==> src/rtl/solve_controller.sv <==
// solve_controller: conditions the board buttons into single-cycle events,
// sequences each solve attempt as clear -> start -> run with a cycle timeout,
// and holds the result, elapsed-cycle, view-mode and cursor status registers.
module solve_controller #(
    parameter int unsigned TIMEOUT_CYCLES = 50_000_000,
    parameter int unsigned CYCLE_W        = 32
) (
    input  logic               clock,
    input  logic               reset,
    input  logic               start_req,
    input  logic               snap_req,
    input  logic               view_req,
    input  logic               grid_done_success,
    input  logic               grid_done_failure,
    input  logic [3:0]         grid_cursor_row,
    input  logic [3:0]         grid_cursor_col,
    output logic               grid_clear,
    output logic               grid_start,
    output logic               busy,
    output logic               done_success,
    output logic               done_failure,
    output logic               done_timeout,
    output logic [CYCLE_W-1:0] cycles,
    output logic [1:0]         view_mode,
    output logic [3:0]         cursor_row,
    output logic [3:0]         cursor_col
);

    typedef enum logic [2:0] {
        S_IDLE,
        S_CLEAR,
        S_START,
        S_RUN,
        S_DONE_OK,
        S_DONE_FAIL,
        S_TIMEOUT
    } state_t;

    localparam logic [CYCLE_W-1:0] LAST_RUN_CYCLE = CYCLE_W'(TIMEOUT_CYCLES - 1);
    localparam logic [CYCLE_W-1:0] TIMEOUT_VALUE  = CYCLE_W'(TIMEOUT_CYCLES);

    // bit 0 = s1, bit 1 = s2, bit 2 = s3
    logic [2:0]         start_sync_q, snap_sync_q, view_sync_q;
    logic               start_rise, snap_rise, view_rise;

    state_t             state_q, state_d;
    logic [CYCLE_W-1:0] cycles_q, cycles_d;
    logic               grid_clear_q, grid_start_q;
    logic [1:0]         view_q, view_d;
    logic [3:0]         row_q, col_q;

    // Three-flop synchronizers on the asynchronous button levels
    always_ff @(posedge clock or posedge reset) begin
        if (reset) begin
            start_sync_q <= '0;
            snap_sync_q  <= '0;
            view_sync_q  <= '0;
        end else begin
            start_sync_q <= {start_sync_q[1:0], start_req};
            snap_sync_q  <= {snap_sync_q[1:0], snap_req};
            view_sync_q  <= {view_sync_q[1:0], view_req};
        end
    end

    assign start_rise = start_sync_q[1] & ~start_sync_q[2];
    assign snap_rise  = snap_sync_q[1]  & ~snap_sync_q[2];
    assign view_rise  = view_sync_q[1]  & ~view_sync_q[2];

    // Attempt sequencing, done checks in priority order and cycle counting
    always_comb begin
        state_d  = state_q;
        cycles_d = cycles_q;
        unique case (state_q)
            S_IDLE, S_DONE_OK, S_DONE_FAIL, S_TIMEOUT: begin
                if (start_rise) state_d = S_CLEAR;
            end
            S_CLEAR: begin
                cycles_d = '0;
                state_d  = S_START;
            end
            S_START: begin
                state_d = S_RUN;
            end
            S_RUN: begin
                if (grid_done_success) begin
                    state_d = S_DONE_OK;
                end else if (grid_done_failure) begin
                    state_d = S_DONE_FAIL;
                end else if (cycles_q == LAST_RUN_CYCLE) begin
                    state_d  = S_TIMEOUT;
                    cycles_d = TIMEOUT_VALUE;
                end else begin
                    cycles_d = cycles_q + CYCLE_W'(1);
                end
            end
            default: state_d = S_IDLE;
        endcase
    end

    // View mode steps 0 -> 1 -> 2 -> 0 on each view event
    always_comb begin
        view_d = view_q;
        if (view_rise) view_d = (view_q == 2'd2) ? 2'd0 : view_q + 2'd1;
    end

    // State, counter, pulse and status registers
    always_ff @(posedge clock or posedge reset) begin
        if (reset) begin
            state_q      <= S_IDLE;
            cycles_q     <= '0;
            grid_clear_q <= 1'b0;
            grid_start_q <= 1'b0;
            view_q       <= '0;
            row_q        <= '0;
            col_q        <= '0;
        end else begin
            state_q      <= state_d;
            cycles_q     <= cycles_d;
            grid_clear_q <= (state_d == S_CLEAR);
            grid_start_q <= (state_d == S_START);
            view_q       <= view_d;
            if (snap_rise) begin
                row_q <= grid_cursor_row;
                col_q <= grid_cursor_col;
            end
        end
    end

    assign grid_clear   = grid_clear_q;
    assign grid_start   = grid_start_q;
    assign busy         = (state_q == S_CLEAR) || (state_q == S_START) || (state_q == S_RUN);
    assign done_success = (state_q == S_DONE_OK);
    assign done_failure = (state_q == S_DONE_FAIL);
    assign done_timeout = (state_q == S_TIMEOUT);
    assign cycles       = cycles_q;
    assign view_mode    = view_q;
    assign cursor_row   = row_q;
    assign cursor_col   = col_q;

endmodule

==> config.mk <==
export PLATFORM = ihp-sg13g2
export DESIGN_NAME = solve_controller
export DESIGN_NICKNAME = d
export VERILOG_FILES = /design/src/rtl/solve_controller.sv
export SDC_FILE = /design/constraint.sdc
export NUM_CORES = 1
export LEC_CHECK = 0
export BUFFER_PORTS_ARGS = -buffer_cell sg13g2_buf_2
export CORE_UTILIZATION = 55
export DETAILED_ROUTE_END_ITERATION = 10
export PLACE_DENSITY = 0.78
export SYNTH_ARGS = -nofsm -noshare
export SYNTH_HDL_FRONTEND = slang
export SYNTH_SLANG_ARGS = --single-unit
export TNS_END_PERCENT = 50
==> constraint.sdc <==
create_clock -name clock -period 2.3 [get_ports clock]
set_clock_uncertainty 0.05 [all_clocks]
set_input_delay 0.575 -clock clock [delete_from_list [all_inputs] [get_ports clock]]
set_output_delay 0.575 -clock clock [all_outputs]
set_load 0.02 [all_outputs]
==> summary.md, run 1 <==
| Metric | Value |
|---|---|
| Lkg Pwr | `approximately 230 nW` |
| Ratio of cells with drive above 1 in the final layout | `between 20 and 25%` |
| Startpoint Class | `primary input` |
| GRT Resource Usage Total | `between 7 and 8%` |
| Outcome | `finished clean` |
| Synthesized area | `5110 µm²` |
| WP buf/inv | `2` |
| Drt drc | `0` |
| Num CTS Buffers | `9` |
| Grt ovf | `0` |
| Post-synthesis mux area share | `8.53%` |
| RSZ-0062 raised after global routing | `no` |
| Most frequent cells in the layout | `buf_2 (63), dfrbpq_1 (56), nor2_1 (32), mux2_1 (24)` |
| Crit-path max FO | `6` |
| Worst Hold Class | `reg2reg` |
| Pint | `around 1.7 mW` |
| Yosys reg bits | `56` |
| Fmax | `612 MHz` |
| Core Box Area | `approximately 9100 µm²` |
| Syn nets | `~300` |
| Initial antenna violation count | `0` |
| Postcts setup bufs | `0` |
| Yosys top cell by area | `dfrbpq_1` |
| Setup TNS | `0 ns` |
| Die Area | `~17000 µm²` |
| CTS hold repair buffers | `0` |
| Max-fanout violation count | `0` |
| Final worst path period need | `1.63 ns` |
| Post-CTS sizing | `0` |
| Fin. Hold Viols | `0` |
| Critical path depth | `6` |
| Reg2reg path depth | `5` |
| CP max stage delay | `0.31 ns` |
| Pin count of the biggest net entering global routing | `9` |
| Global-route wire length before repair | `approximately 14000 µm` |
| Slowest-stage cell, CP | `nand4_1` |
| Die Y | `131 µm` |
| DRT antenna net count | `0` |
| Chain of cells forming the critical path | `buf_2, o21ai_1, nand4_1, buf_1, nor4_1, mux2_1` |
| Worst Path Class, Setup | `in2reg` |
| Vias per cell | `6.26` |
| Sequential share of the synthesized area | `53.7%` |
| Worst IR drop on VDD | `between 6 and 7 mV` |
| Xor/xnor share of the synthesized area | `around 1.4%` |
| Final Cycle Share | `between 70% and 80%` |
| Combinational fraction of design power | `19.1%` |
| Routability cong. | `0.503` |
| Commonest non-fill, non-tap cell in the layout | `buf_2` |
| CTS max path bufs | `2` |
| Crit path max-delay family | `simple AND/OR/NAND/NOR gates` |
| Clock root buffer | `buf_4` |
| Rel. slew slack | `approximately 80%` |
| WL final | `roughly 9100 µm` |
| Area growth syn-to-layout | `13.9%` |
| Clock slew at reported path FFs | `approximately 0.050 ns` |
| Sw frac | `a little under a quarter` |
| Syn_area_per_cell | `18.2 µm²` |
| Compound-gate portion of the synthesized area | `around 5.8%` |
| Clock power share | `14.7%` |
| WL/cell | `25.3 µm` |
| Netlist cell types | `32` |
| DR pass1 iterations | `4` |
| Tightest Pin Transition | `approximately 0.46 ns` |
| CTS tree | `done` |
| Synth top area cells | `dfrbpq_1 (54%), mux2_1 (8.5%), nor2_1 (4.5%)` |
| Yosys warns | `1` |
| Initial DRC Count | `between 150 and 200` |
| CTS Sinks | `56` |
| Sequential power share | `about two thirds` |
| Rows | `25` |
| Total number of vias | `about 2.3k` |
| CP endpoint kind | `flip-flop` |
| Final core occ | `about 64%` |
| Die Wd | `131 µm` |
| Hold path cells | `0` |
| Syn Inst Count | `approximately 280` |
| Post-synthesis simple-gate area fraction | `~26%` |
| IO Port Bufs | `slightly above 60` |
| Htree depth | `3` |
| Min Hold Slack | `0.147 ns` |
| Sw Pwr | `approximately 510 µW` |
| Setup violators final | `0` |
| Later-pin clock latency in the skew report | `around 0.23 ns` |
| Post-detail-place hpwl | `roughly 7000 µm` |
| Tapcells inserted | `0` |
| Initial Util | `a little under three fifths` |
| P per Cell Area | `approximately 390 nW/µm²` |
| Vias in the first global route | `approximately 2.2k` |
| Max cap viols | `0` |
| Largest family of logic cells by synthesized area | `simple AND/OR/NAND/NOR gates` |
| Nets | `approximately 380` |
| CP required | `approximately 2.4 ns` |
| Fin. max-slew vios | `0` |
| Arrival @ worst endpoint | `1.70 ns` |
| I/O pin cnt | `63` |
| Diode count | `0` |
| Post-synth top area share | `between 50 and 60%` |
[registers in the layout, indices dropped and copies added, names as in the netlist]
signal and count:
state_q 3, cycles 32, view_mode 2, cursor_row 4, view_sync_q 3, grid_start 1
cursor_col 4, snap_sync_q 3, start_sync_q 3, grid_clear 1
[worst paths after layout]
check / start / slack [ns] / end
setup / recovery: grid_done_success / 0.67 / cycles[27]$_DFFE_PP0P_
hold reg to reg: start_sync_q[0]$_DFF_PP0_ / 0.15 / start_sync_q[1]$_DFF_PP0_
max in group asynchronous: reset / 1.03 / cycles[4]$_DFFE_PP0P_
setup reg to reg: cycles[9]$_DFFE_PP0P_ / 0.74 / cycles[29]$_DFFE_PP0P_
hold / removal: start_sync_q[0]$_DFF_PP0_ / 0.15 / start_sync_q[1]$_DFF_PP0_
min in group asynchronous: reset / 0.64 / view_sync_q[0]$_DFF_PP0_
[power groups by stage]
| stage | combinational, mW | clock (mW) | sequential, mW |
|---|---|---|---|
| floorplan | 0.265 | 0 | 1.53 |
| global placement | 0.421 | 0 | 1.50 |
| detailed placement | 0.430 | 0 | 1.51 |
| CTS | 0.433 | 0.343 | 1.49 |
| global route | 0.476 | 0.374 | 1.50 |
| finish | 0.430 | 0.330 | 1.49 |
[per-layer routing]
metal / routed length, µm / track usage (%) / vias up
Metal2: 5020 / 19.8 / 1017
Metal5: 0 / 0 / -
Metal3: 3860 / 10.6 / 44
Metal4: 210 / 0 / 0
Metal1: - / - / 1192
[cell type report]
class | instances | area (µm²)
Clock buffer | 9 | 131
Fill cell | 464 | 3260
Inverter | 21 | 114
Multi-Input combinational cell | 190 | 2100
Sequential cell | 56 | 2740
Timing Repair Buffer | 84 | 724
[per-stage QoR]
stage,cells,area (µm²),setup WS (ns),power (mW)
5_1_grt,360,5820,0.590,2.35
2_1_floorplan,281,5110,0.486,1.79
6_report,360,5820,0.665,2.25
3_3_place_gp,351,5690,0.489,1.92
4_1_cts,360,5820,0.675,2.26
3_5_place_dp,351,5690,0.457,1.94
[cell usage after synthesis, drive strengths merged]
master	n
nand3b	2
nor2b	5
and3	3
nor4	9
xor2	3
nand3	9
or3	9
or4	2
and2	15
or2	2
nor3	13
nand2b	4
nand4	15
a21oi	11
nand2	6
o21ai	11
dfrbpq	56
mux2	24
nor2	32
inv	21
buf	14
a21o	4
xnor2	2
a221oi	3
and4	6
[cell families after synthesis]
group	after synthesis
AND/OR/NAND/NOR	132
XOR/XNOR	5
flip-flops	56
multiplexers	24
buffers and inverters	35
AO/OA/AOI/OAI	29
Note: power is estimated with default switching activity, not from simulation.
==> inputs of run 2 (changes only) <==
CORE_UTILIZATION = 50   (was 55)
PLACE_DENSITY = 0.74   (was 0.78)
clock period = 1.4 ns   (was 2.3 ns; I/O delays follow)
==> run 2 against run 1 <==
  * Count of clock-buffer cells in the layout stayed put
  * Register-to-register slack worse by 0.66 ns
  * Wire length is 4.8% higher
  * Core utilization is 2.9 points lower
  * Cell count is 6.7% higher
  * Critical path depth is 1 lower
  * First-iteration DRC count is 18% higher
  * Largest power group unchanged
  * Non-clock buffer count is 24 higher
  * Sequential share of layout area is 1.8 points lower
  * Critical endpoint is now cycles[31]$_DFFE_PP0P_
==> summary.md, run 2 (synthesis results as in run 1) <==
| Metric | Value |
|---|---|
| Outcome | `finished clean` |
| Setup violators final | `0` |
| Diode count | `0` |
| Die Wd | `roughly 140 µm` |
| Clock slew at reported path FFs | `roughly 0.05 ns` |
| Worst Hold Class | `reg2reg` |
| Startpoint Class | `flip-flop` |
| Rows | `26` |
| Total Power | `3.74 mW` |
| Sequential power share | `approximately 65%` |
| Die Y | `~140 µm` |
| Final Instance Area | `6060 µm²` |
| Num CTS Buffers | `9` |
| DRT antenna net count | `0` |
| Dpl cells | `between 300 and 400` |
| Final core occ | `61.2%` |
| Tightest Pin Transition | `0.428 ns` |
| Pin count of the biggest net entering global routing | `9` |
| WL final | `around 9500 µm` |
| Grt ovf | `0` |
| Nets | `between 400 and 500` |
| Clock power share | `between 10 and 15%` |
| CTS Sinks | `56` |
| IO Port Bufs | `62` |
| Chain of cells forming the critical path | `nand4_1, nand3b_1, buf_1, nor4_1, mux2_1` |
| Core Box Area | `between 9000 and 10000 µm²` |
| Sw frac | `between 20% and 30%` |
| Final Cycle Share | `between 90% and 100%` |
| Die Area | `approximately 19000 µm²` |
| CP max stage delay | `roughly 0.21 ns` |
| Tapcells inserted | `0` |
| R2R setup slack | `0.08 ns` |
| Drt drc | `0` |
| Reg area | `about 2700 µm²` |
| Initial DRC Count | `205` |
| Fill count | `around 520` |
| Clock root buffer | `buf_4` |
| Worst IR drop on VDD | `around 6.0 mV` |
| Crit-path max FO | `5` |
| Commonest non-fill, non-tap cell in the layout | `buf_2` |
| Max-fanout violation count | `0` |
| Final cell count without fillers | `roughly 380` |
| Global-route wire length before repair | `15000 µm` |
| Worst Path Class, Setup | `reg2reg` |
| WL/cell | `between 20 and 25 µm` |
| Placed cell area | `5880 µm²` |
| CTS hold repair buffers | `0` |
| Lkg Pwr | `around 270 nW` |
| Final worst path period need | `about 1.3 ns` |
| Htree depth | `3` |
| P per Cell Area | `around 600 nW/µm²` |
| DR pass1 iterations | `4` |
| CP endpoint kind | `flip-flop` |
| Area of the multi-input gates | `2130 µm²` |
| Total number of vias | `between 2k and 2.5k` |
| Reg2reg path depth | `5` |
| Hold path cells | `0` |
| HP Start | `snap_sync_q[0]$_DFF_PP0_` |
| Fin. max-slew vios | `0` |
| Sw Pwr | `between 800 and 900 µW` |
| Most frequent cells in the layout | `buf_2 (67), dfrbpq_1 (53), buf_1 (36), nor2_1 (32), mux2_1 (24)` |
| Pint | `2.89 mW` |
| Fmax | `roughly 760 MHz` |
| Worst Hold End | `snap_sync_q[1]$_DFF_PP0_` |
| Later-pin clock latency in the skew report | `approximately 0.24 ns` |
| I/O pin cnt | `63` |
| Max reg flops | `32` |
| Reg2reg end | `cycles[31]$_DFFE_PP0P_` |
| Arrival @ worst endpoint | `1.39 ns` |
| Slowest-stage cell, CP | `nand3b_1` |
| Post-detail-place hpwl | `7560 µm` |
| Initial Util | `51.6%` |
| R2r startpoint | `cycles[10]$_DFFE_PP0P_` |
| CTS tree | `done` |
| Max cap viols | `0` |
| Vias in the first global route | `between 2k and 2.5k` |
| CTS max path bufs | `2` |
| Ratio of cells with drive above 1 in the final layout | `around a quarter` |
| Routability cong. | `just under 0.5` |
| Area growth syn-to-layout | `18.7%` |
| Fin. Hold Viols | `0` |
| GRT Resource Usage Total | `7.18%` |
| Initial antenna violation count | `0` |
| Rel. slew slack | `a little over 80%` |
| Combinational fraction of design power | `19.8%` |
| CP required | `1.47 ns` |
| Vias per cell | `approximately 6` |
## run 2: cell count changes in the layout (fill, tap and decap cells not counted)
| cell | change |
|---|---|
| buf_4 | +5 |
| buf_1 | +15 |
| inv_1 | -1 |
| inv_2 | +1 |
| dfrbpq_1 | -3 |
| nor4_1 | -2 |
| dfrbpq_2 | +3 |
| buf_2 | +4 |
| nor4_2 | +2 |
## run 2: metrics by stage
step                      setup WS [ns]  setup TNS (ns)  hold WS, ns
final                            0.0816               0        0.145
after global routing            -0.0182         -0.0182        0.125
after CTS                        0.0120               0        0.139
after detailed placement        -0.0551          -0.173        0.134
after global placement          -0.0258         -0.0532        0.135
after floorplan                  0.0216               0        0.134
## run 2: layout make-up
cell class / count / area share, %
clock buffer: 9 / 2.15
inverter: 21 / 1.92
multi-input combinational: 190 / 35.1
sequential: 56 / 45.3
timing repair buffer: 108 / 15.5
## run 2: critical path, delay by kind of cell (launching register included)
family,cells,cell delay [ns]
mux,1,0.19
flops,1,0.19
simple gates,3,0.60
buf+inv,1,0.16
## run 2: layer usage
layer,wire length [µm],track usage [%]
Metal4,223,0
Metal5,0,0
Metal3,4120,10.6
Metal2,5180,19.1
## run 2: worst max path at each step
stage	slack [ns]	start	endpoint
2_1_floorplan	0.02	grid_done_success	cycles[18]$_DFFE_PP0P_
3_3_place_gp	-0.03	grid_done_success	cycles[22]$_DFFE_PP0P_
3_5_place_dp	-0.06	grid_done_success	cycles[22]$_DFFE_PP0P_
4_1_cts	0.01	state_q[2]$_DFF_PP0_	done_failure
5_1_grt	-0.02	cycles[10]$_DFFE_PP0P_	cycles[26]$_DFFE_PP0P_
6_report	0.08	cycles[10]$_DFFE_PP0P_	cycles[31]$_DFFE_PP0P_
## run 2: what timing repair did
| action | in CTS | in global routing |
|---|---|---|
| setup endpoints to repair | 0 | 8 |
| endpoints found under the hold margin | 0 | 0 |
| resized for setup | 0 | 7 |
| setup buffers | 0 | 2 |
## run 2: power by group through the flow
| stage | sequential, mW | clock, mW | combinational [mW] |
|---|---|---|---|
| finish | 2.44 | 0.555 | 0.742 |
| global route | 2.46 | 0.621 | 0.828 |
| CTS | 2.44 | 0.569 | 0.739 |
| detailed placement | 2.47 | 0 | 0.734 |
| global placement | 2.46 | 0 | 0.723 |
| floorplan | 2.51 | 0 | 0.435 |
==> inputs of run 3 (changes only) <==
ABC_AREA = 1   (was unset)
CORE_UTILIZATION = 49   (was 50)
==> run 3 against run 2 <==
  * Combinational power barely moved
  * Sequential power barely moved
  * Core utilization rose by 1.5 points
  * First-iteration DRC count fell by 37%
  * Maximum frequency fell by 2.6%
  * Global-route usage fell by 0.38 points
  * Critical endpoint is now cycles[30]$_DFFE_PP0P_
  * Largest cell class unchanged
==> summary.md, run 3 <==
| Metric | Value |
|---|---|
| CTS Sinks | `56` |
| Initial Util | `50.8%` |
| Fill count | `480` |
| Synthesized area | `around 4700 µm²` |
| Lkg Pwr | `~240 nW` |
| Yosys top cell by area | `dfrbpq_1` |
| Worst Path Class, Setup | `reg2reg` |
| Post-synth top area share | `about three fifths` |
| Wire length on Metal2 | `4930 µm` |
| Area growth syn-to-layout | `23.5%` |
| Most common cell in the netlist | `dfrbpq_1` |
| Fin. max-slew vios | `0` |
| WL/cell | `between 20 and 25 µm` |
| Vias per cell | `around 5.4` |
| Initial antenna violation count | `0` |
| Drt drc | `0` |
| Tapcells inserted | `0` |
| Most common cell on crit path | `nand2_2` |
| Final Cycle Share | `between 90 and 100%` |
| Metal3 WL post-DR | `around 3500 µm` |
| Tightest Pin Transition | `around 0.31 ns` |
| Die Wd | `between 100 and 150 µm` |
| Slowest-stage cell, CP | `dfrbpq_1` |
| Syn nets | `slightly below 300` |
| Max reg flops | `32` |
| Setup TNS | `0 ns` |
| Chain of cells forming the critical path | `nand2_2, nor2_2, nand2_2, nor3_2, buf_1, nand4_1, buf_2, nor3_2, nand2_2, buf_1, nand2_1, nor2_1` |
| Clock root buffer | `buf_4` |
| Outcome | `finished clean` |
| RSZ-0062 raised after global routing | `yes` |
| Global-route wire length before repair | `13500 µm` |
| Routability cong. | `between 0.4 and 0.5` |
| Later-pin clock latency in the skew report | `around 0.23 ns` |
| Initial DRC Count | `between 100 and 150` |
| CP endpoint kind | `flip-flop` |
| Die Area | `between 15000 and 20000 µm²` |
| Most frequent cells in the layout | `buf_2 (67), dfrbpq_1 (50), buf_1 (43), nand2_1 (35), inv_1 (34)` |
| Max layer used | `Metal5` |
| Metal4 wire len | `between 100 and 150 µm` |
| Syn_area_per_cell | `16.7 µm²` |
| Startpoint Class | `flip-flop` |
| Arrival @ worst endpoint | `1.42 ns` |
| DRT antenna net count | `0` |
| CTS hold repair buffers | `0` |
| Syn Inst Count | `approximately 280` |
| Min Hold Slack | `approximately 0.15 ns` |
| Total number of vias | `approximately 2.1k` |
| P per Cell Area | `~650 nW/µm²` |
| CTS max path bufs | `2` |
| Worst IR drop on VDD | `between 4 and 5 mV` |
| Yosys reg bits | `56` |
| Max cap viols | `0` |
| Core Box Area | `slightly above 9000 µm²` |
| CTS tree | `done` |
| Pin count of the biggest net entering global routing | `9` |
| Crit-path max FO | `4` |
| Post-synth top flop | `dfrbpq_1` |
| Grt ovf | `0` |
| Synth top area cells | `dfrbpq_1 (59%), nand2_1 (6.2%), nor2_1 (4.8%)` |
| Htree depth | `3` |
| Sequential share of the synthesized area | `between 50% and 60%` |
| Rel. slew slack | `between 80% and 90%` |
| Top cells by count, synth | `dfrbpq_1 (56), nand2_1 (40), inv_1 (35), nor2_1 (31), a21oi_1 (21)` |
| Vias in the first global route | `2190` |
| Die Y | `about 130 µm` |
| DR pass1 iterations | `4` |
| Commonest non-fill, non-tap cell in the layout | `buf_2` |
| WP buf/inv | `3` |
| Ratio of cells with drive above 1 in the final layout | `between 20 and 30%` |
| WL final | `around 8600 µm` |
| CP max stage delay | `approximately 0.20 ns` |
| Nets | `411` |
| Netlist cell types | `25` |
| Crit path max-delay family | `simple AND/OR/NAND/NOR gates` |
| Clock slew at reported path FFs | `roughly 0.05 ns` |
| Post-detail-place hpwl | `6760 µm` |
| Fin. Hold Viols | `0` |
| Final worst path period need | `1.35 ns` |
| I/O pin cnt | `between 60 and 70` |
| Rows | `25` |
| GRT Resource Usage Total | `about 7%` |
| Max-fanout violation count | `0` |
| Yosys warns | `1` |
| Worst Hold Class | `reg2reg` |
| Diode count | `0` |
| Fmax | `approximately 740 MHz` |
| Area of the multi-input gates | `1710 µm²` |
| CP required | `between 1 and 1.5 ns` |
| IO Port Bufs | `62` |
| Num CTS Buffers | `9` |
| Reg area | `2750 µm²` |
| Setup violators final | `0` |
-- run 3: changes by cell type after synthesis, moves of 6 or more --
cell and delta:
nand4_1 -8, inv_1 +14, nor2_2 +6, nand2_1 +34, or3_1 -7, a21oi_1 +10
and2_1 -14, mux2_1 -16, nor4_1 -7, nand2_2 +6
-- run 3: final timing paths --
kind | startpoint | end | slack, ns | depth (start not counted)
setup reg to reg | cycles[1]$_DFFE_PP0P_ | cycles[30]$_DFFE_PP0P_ | 0.05 | 12
max in group asynchronous | reset | cycles[6]$_DFFE_PP0P_ | 0.65 | 4
setup / recovery | cycles[1]$_DFFE_PP0P_ | cycles[30]$_DFFE_PP0P_ | 0.05 | 12
min in group asynchronous | reset | cycles[13]$_DFFE_PP0P_ | 0.36 | 2
hold reg to reg | snap_sync_q[0]$_DFF_PP0_ | snap_sync_q[1]$_DFF_PP0_ | 0.15 | 0
hold / removal | snap_sync_q[0]$_DFF_PP0_ | snap_sync_q[1]$_DFF_PP0_ | 0.15 | 0
-- run 3: layer usage --
| layer | track usage, % | up-vias |
|---|---|---|
| Metal1 | - | 1178 |
| Metal2 | 17.5 | 922 |
| Metal3 | 10.5 | 32 |
| Metal4 | 0 | 3 |
| Metal5 | 0 | - |
-- run 3: per-stage QoR --
step / worst slack [ns] / utilization, % / cells / area, µm² / power [mW]
floorplan: 0.0324 / - / 278 / 4660 / 2.89
detailed placement: -0.0932 / 59.9 / 374 / 5490 / 3.19
global placement: -0.0506 / 59.9 / 374 / 5490 / 3.17
global route: -0.0681 / 62.7 / 394 / 5750 / 3.89
CTS: 0.00390 / 61.4 / 383 / 5620 / 3.74
finish: 0.0469 / 62.7 / 394 / 5750 / 3.72
-- run 3: area by class of cell --
class | count | share of cell area (%)
inverter | 36 | 3.47
sequential | 56 | 47.9
multi-input combinational | 181 | 29.7
timing repair buffer | 112 | 16.7
clock buffer | 9 | 2.27
-- run 3: report_power, final --
group,internal (mW),switching [mW],total [mW]
combinational,0.277,0.464,0.741
sequential,2.37,0.0615,2.43
clock,0.237,0.311,0.548
-- run 3: cells by family (layout without fill, tap and decap cells) --
| kind of cell | count (synthesis) | in the layout | synth area share (%) |
|---|---|---|---|
| flip-flops | 56 | 56 | 58.9 |
| buffers and inverters | 41 | 157 | 5.11 |
| AND/OR/NAND/NOR | 141 | 141 | 26.5 |
| multiplexers | 8 | 8 | 3.12 |
| AO/OA/AOI/OAI | 32 | 32 | 6.35 |
-- run 3: worst reg2reg max path: cells and delay by family, from the launching register on --
kind / cells / stage delay, ns
buffers and inverters: 3 / 0.30
flip-flops: 1 / 0.20
AND/OR/NAND/NOR: 9 / 0.69
-- run 3: what timing repair did --
action	CTS	global route
setup buffers	0	11
resized for setup	0	15
endpoints found under the setup margin	0	21
endpoints found under the hold margin	0	0
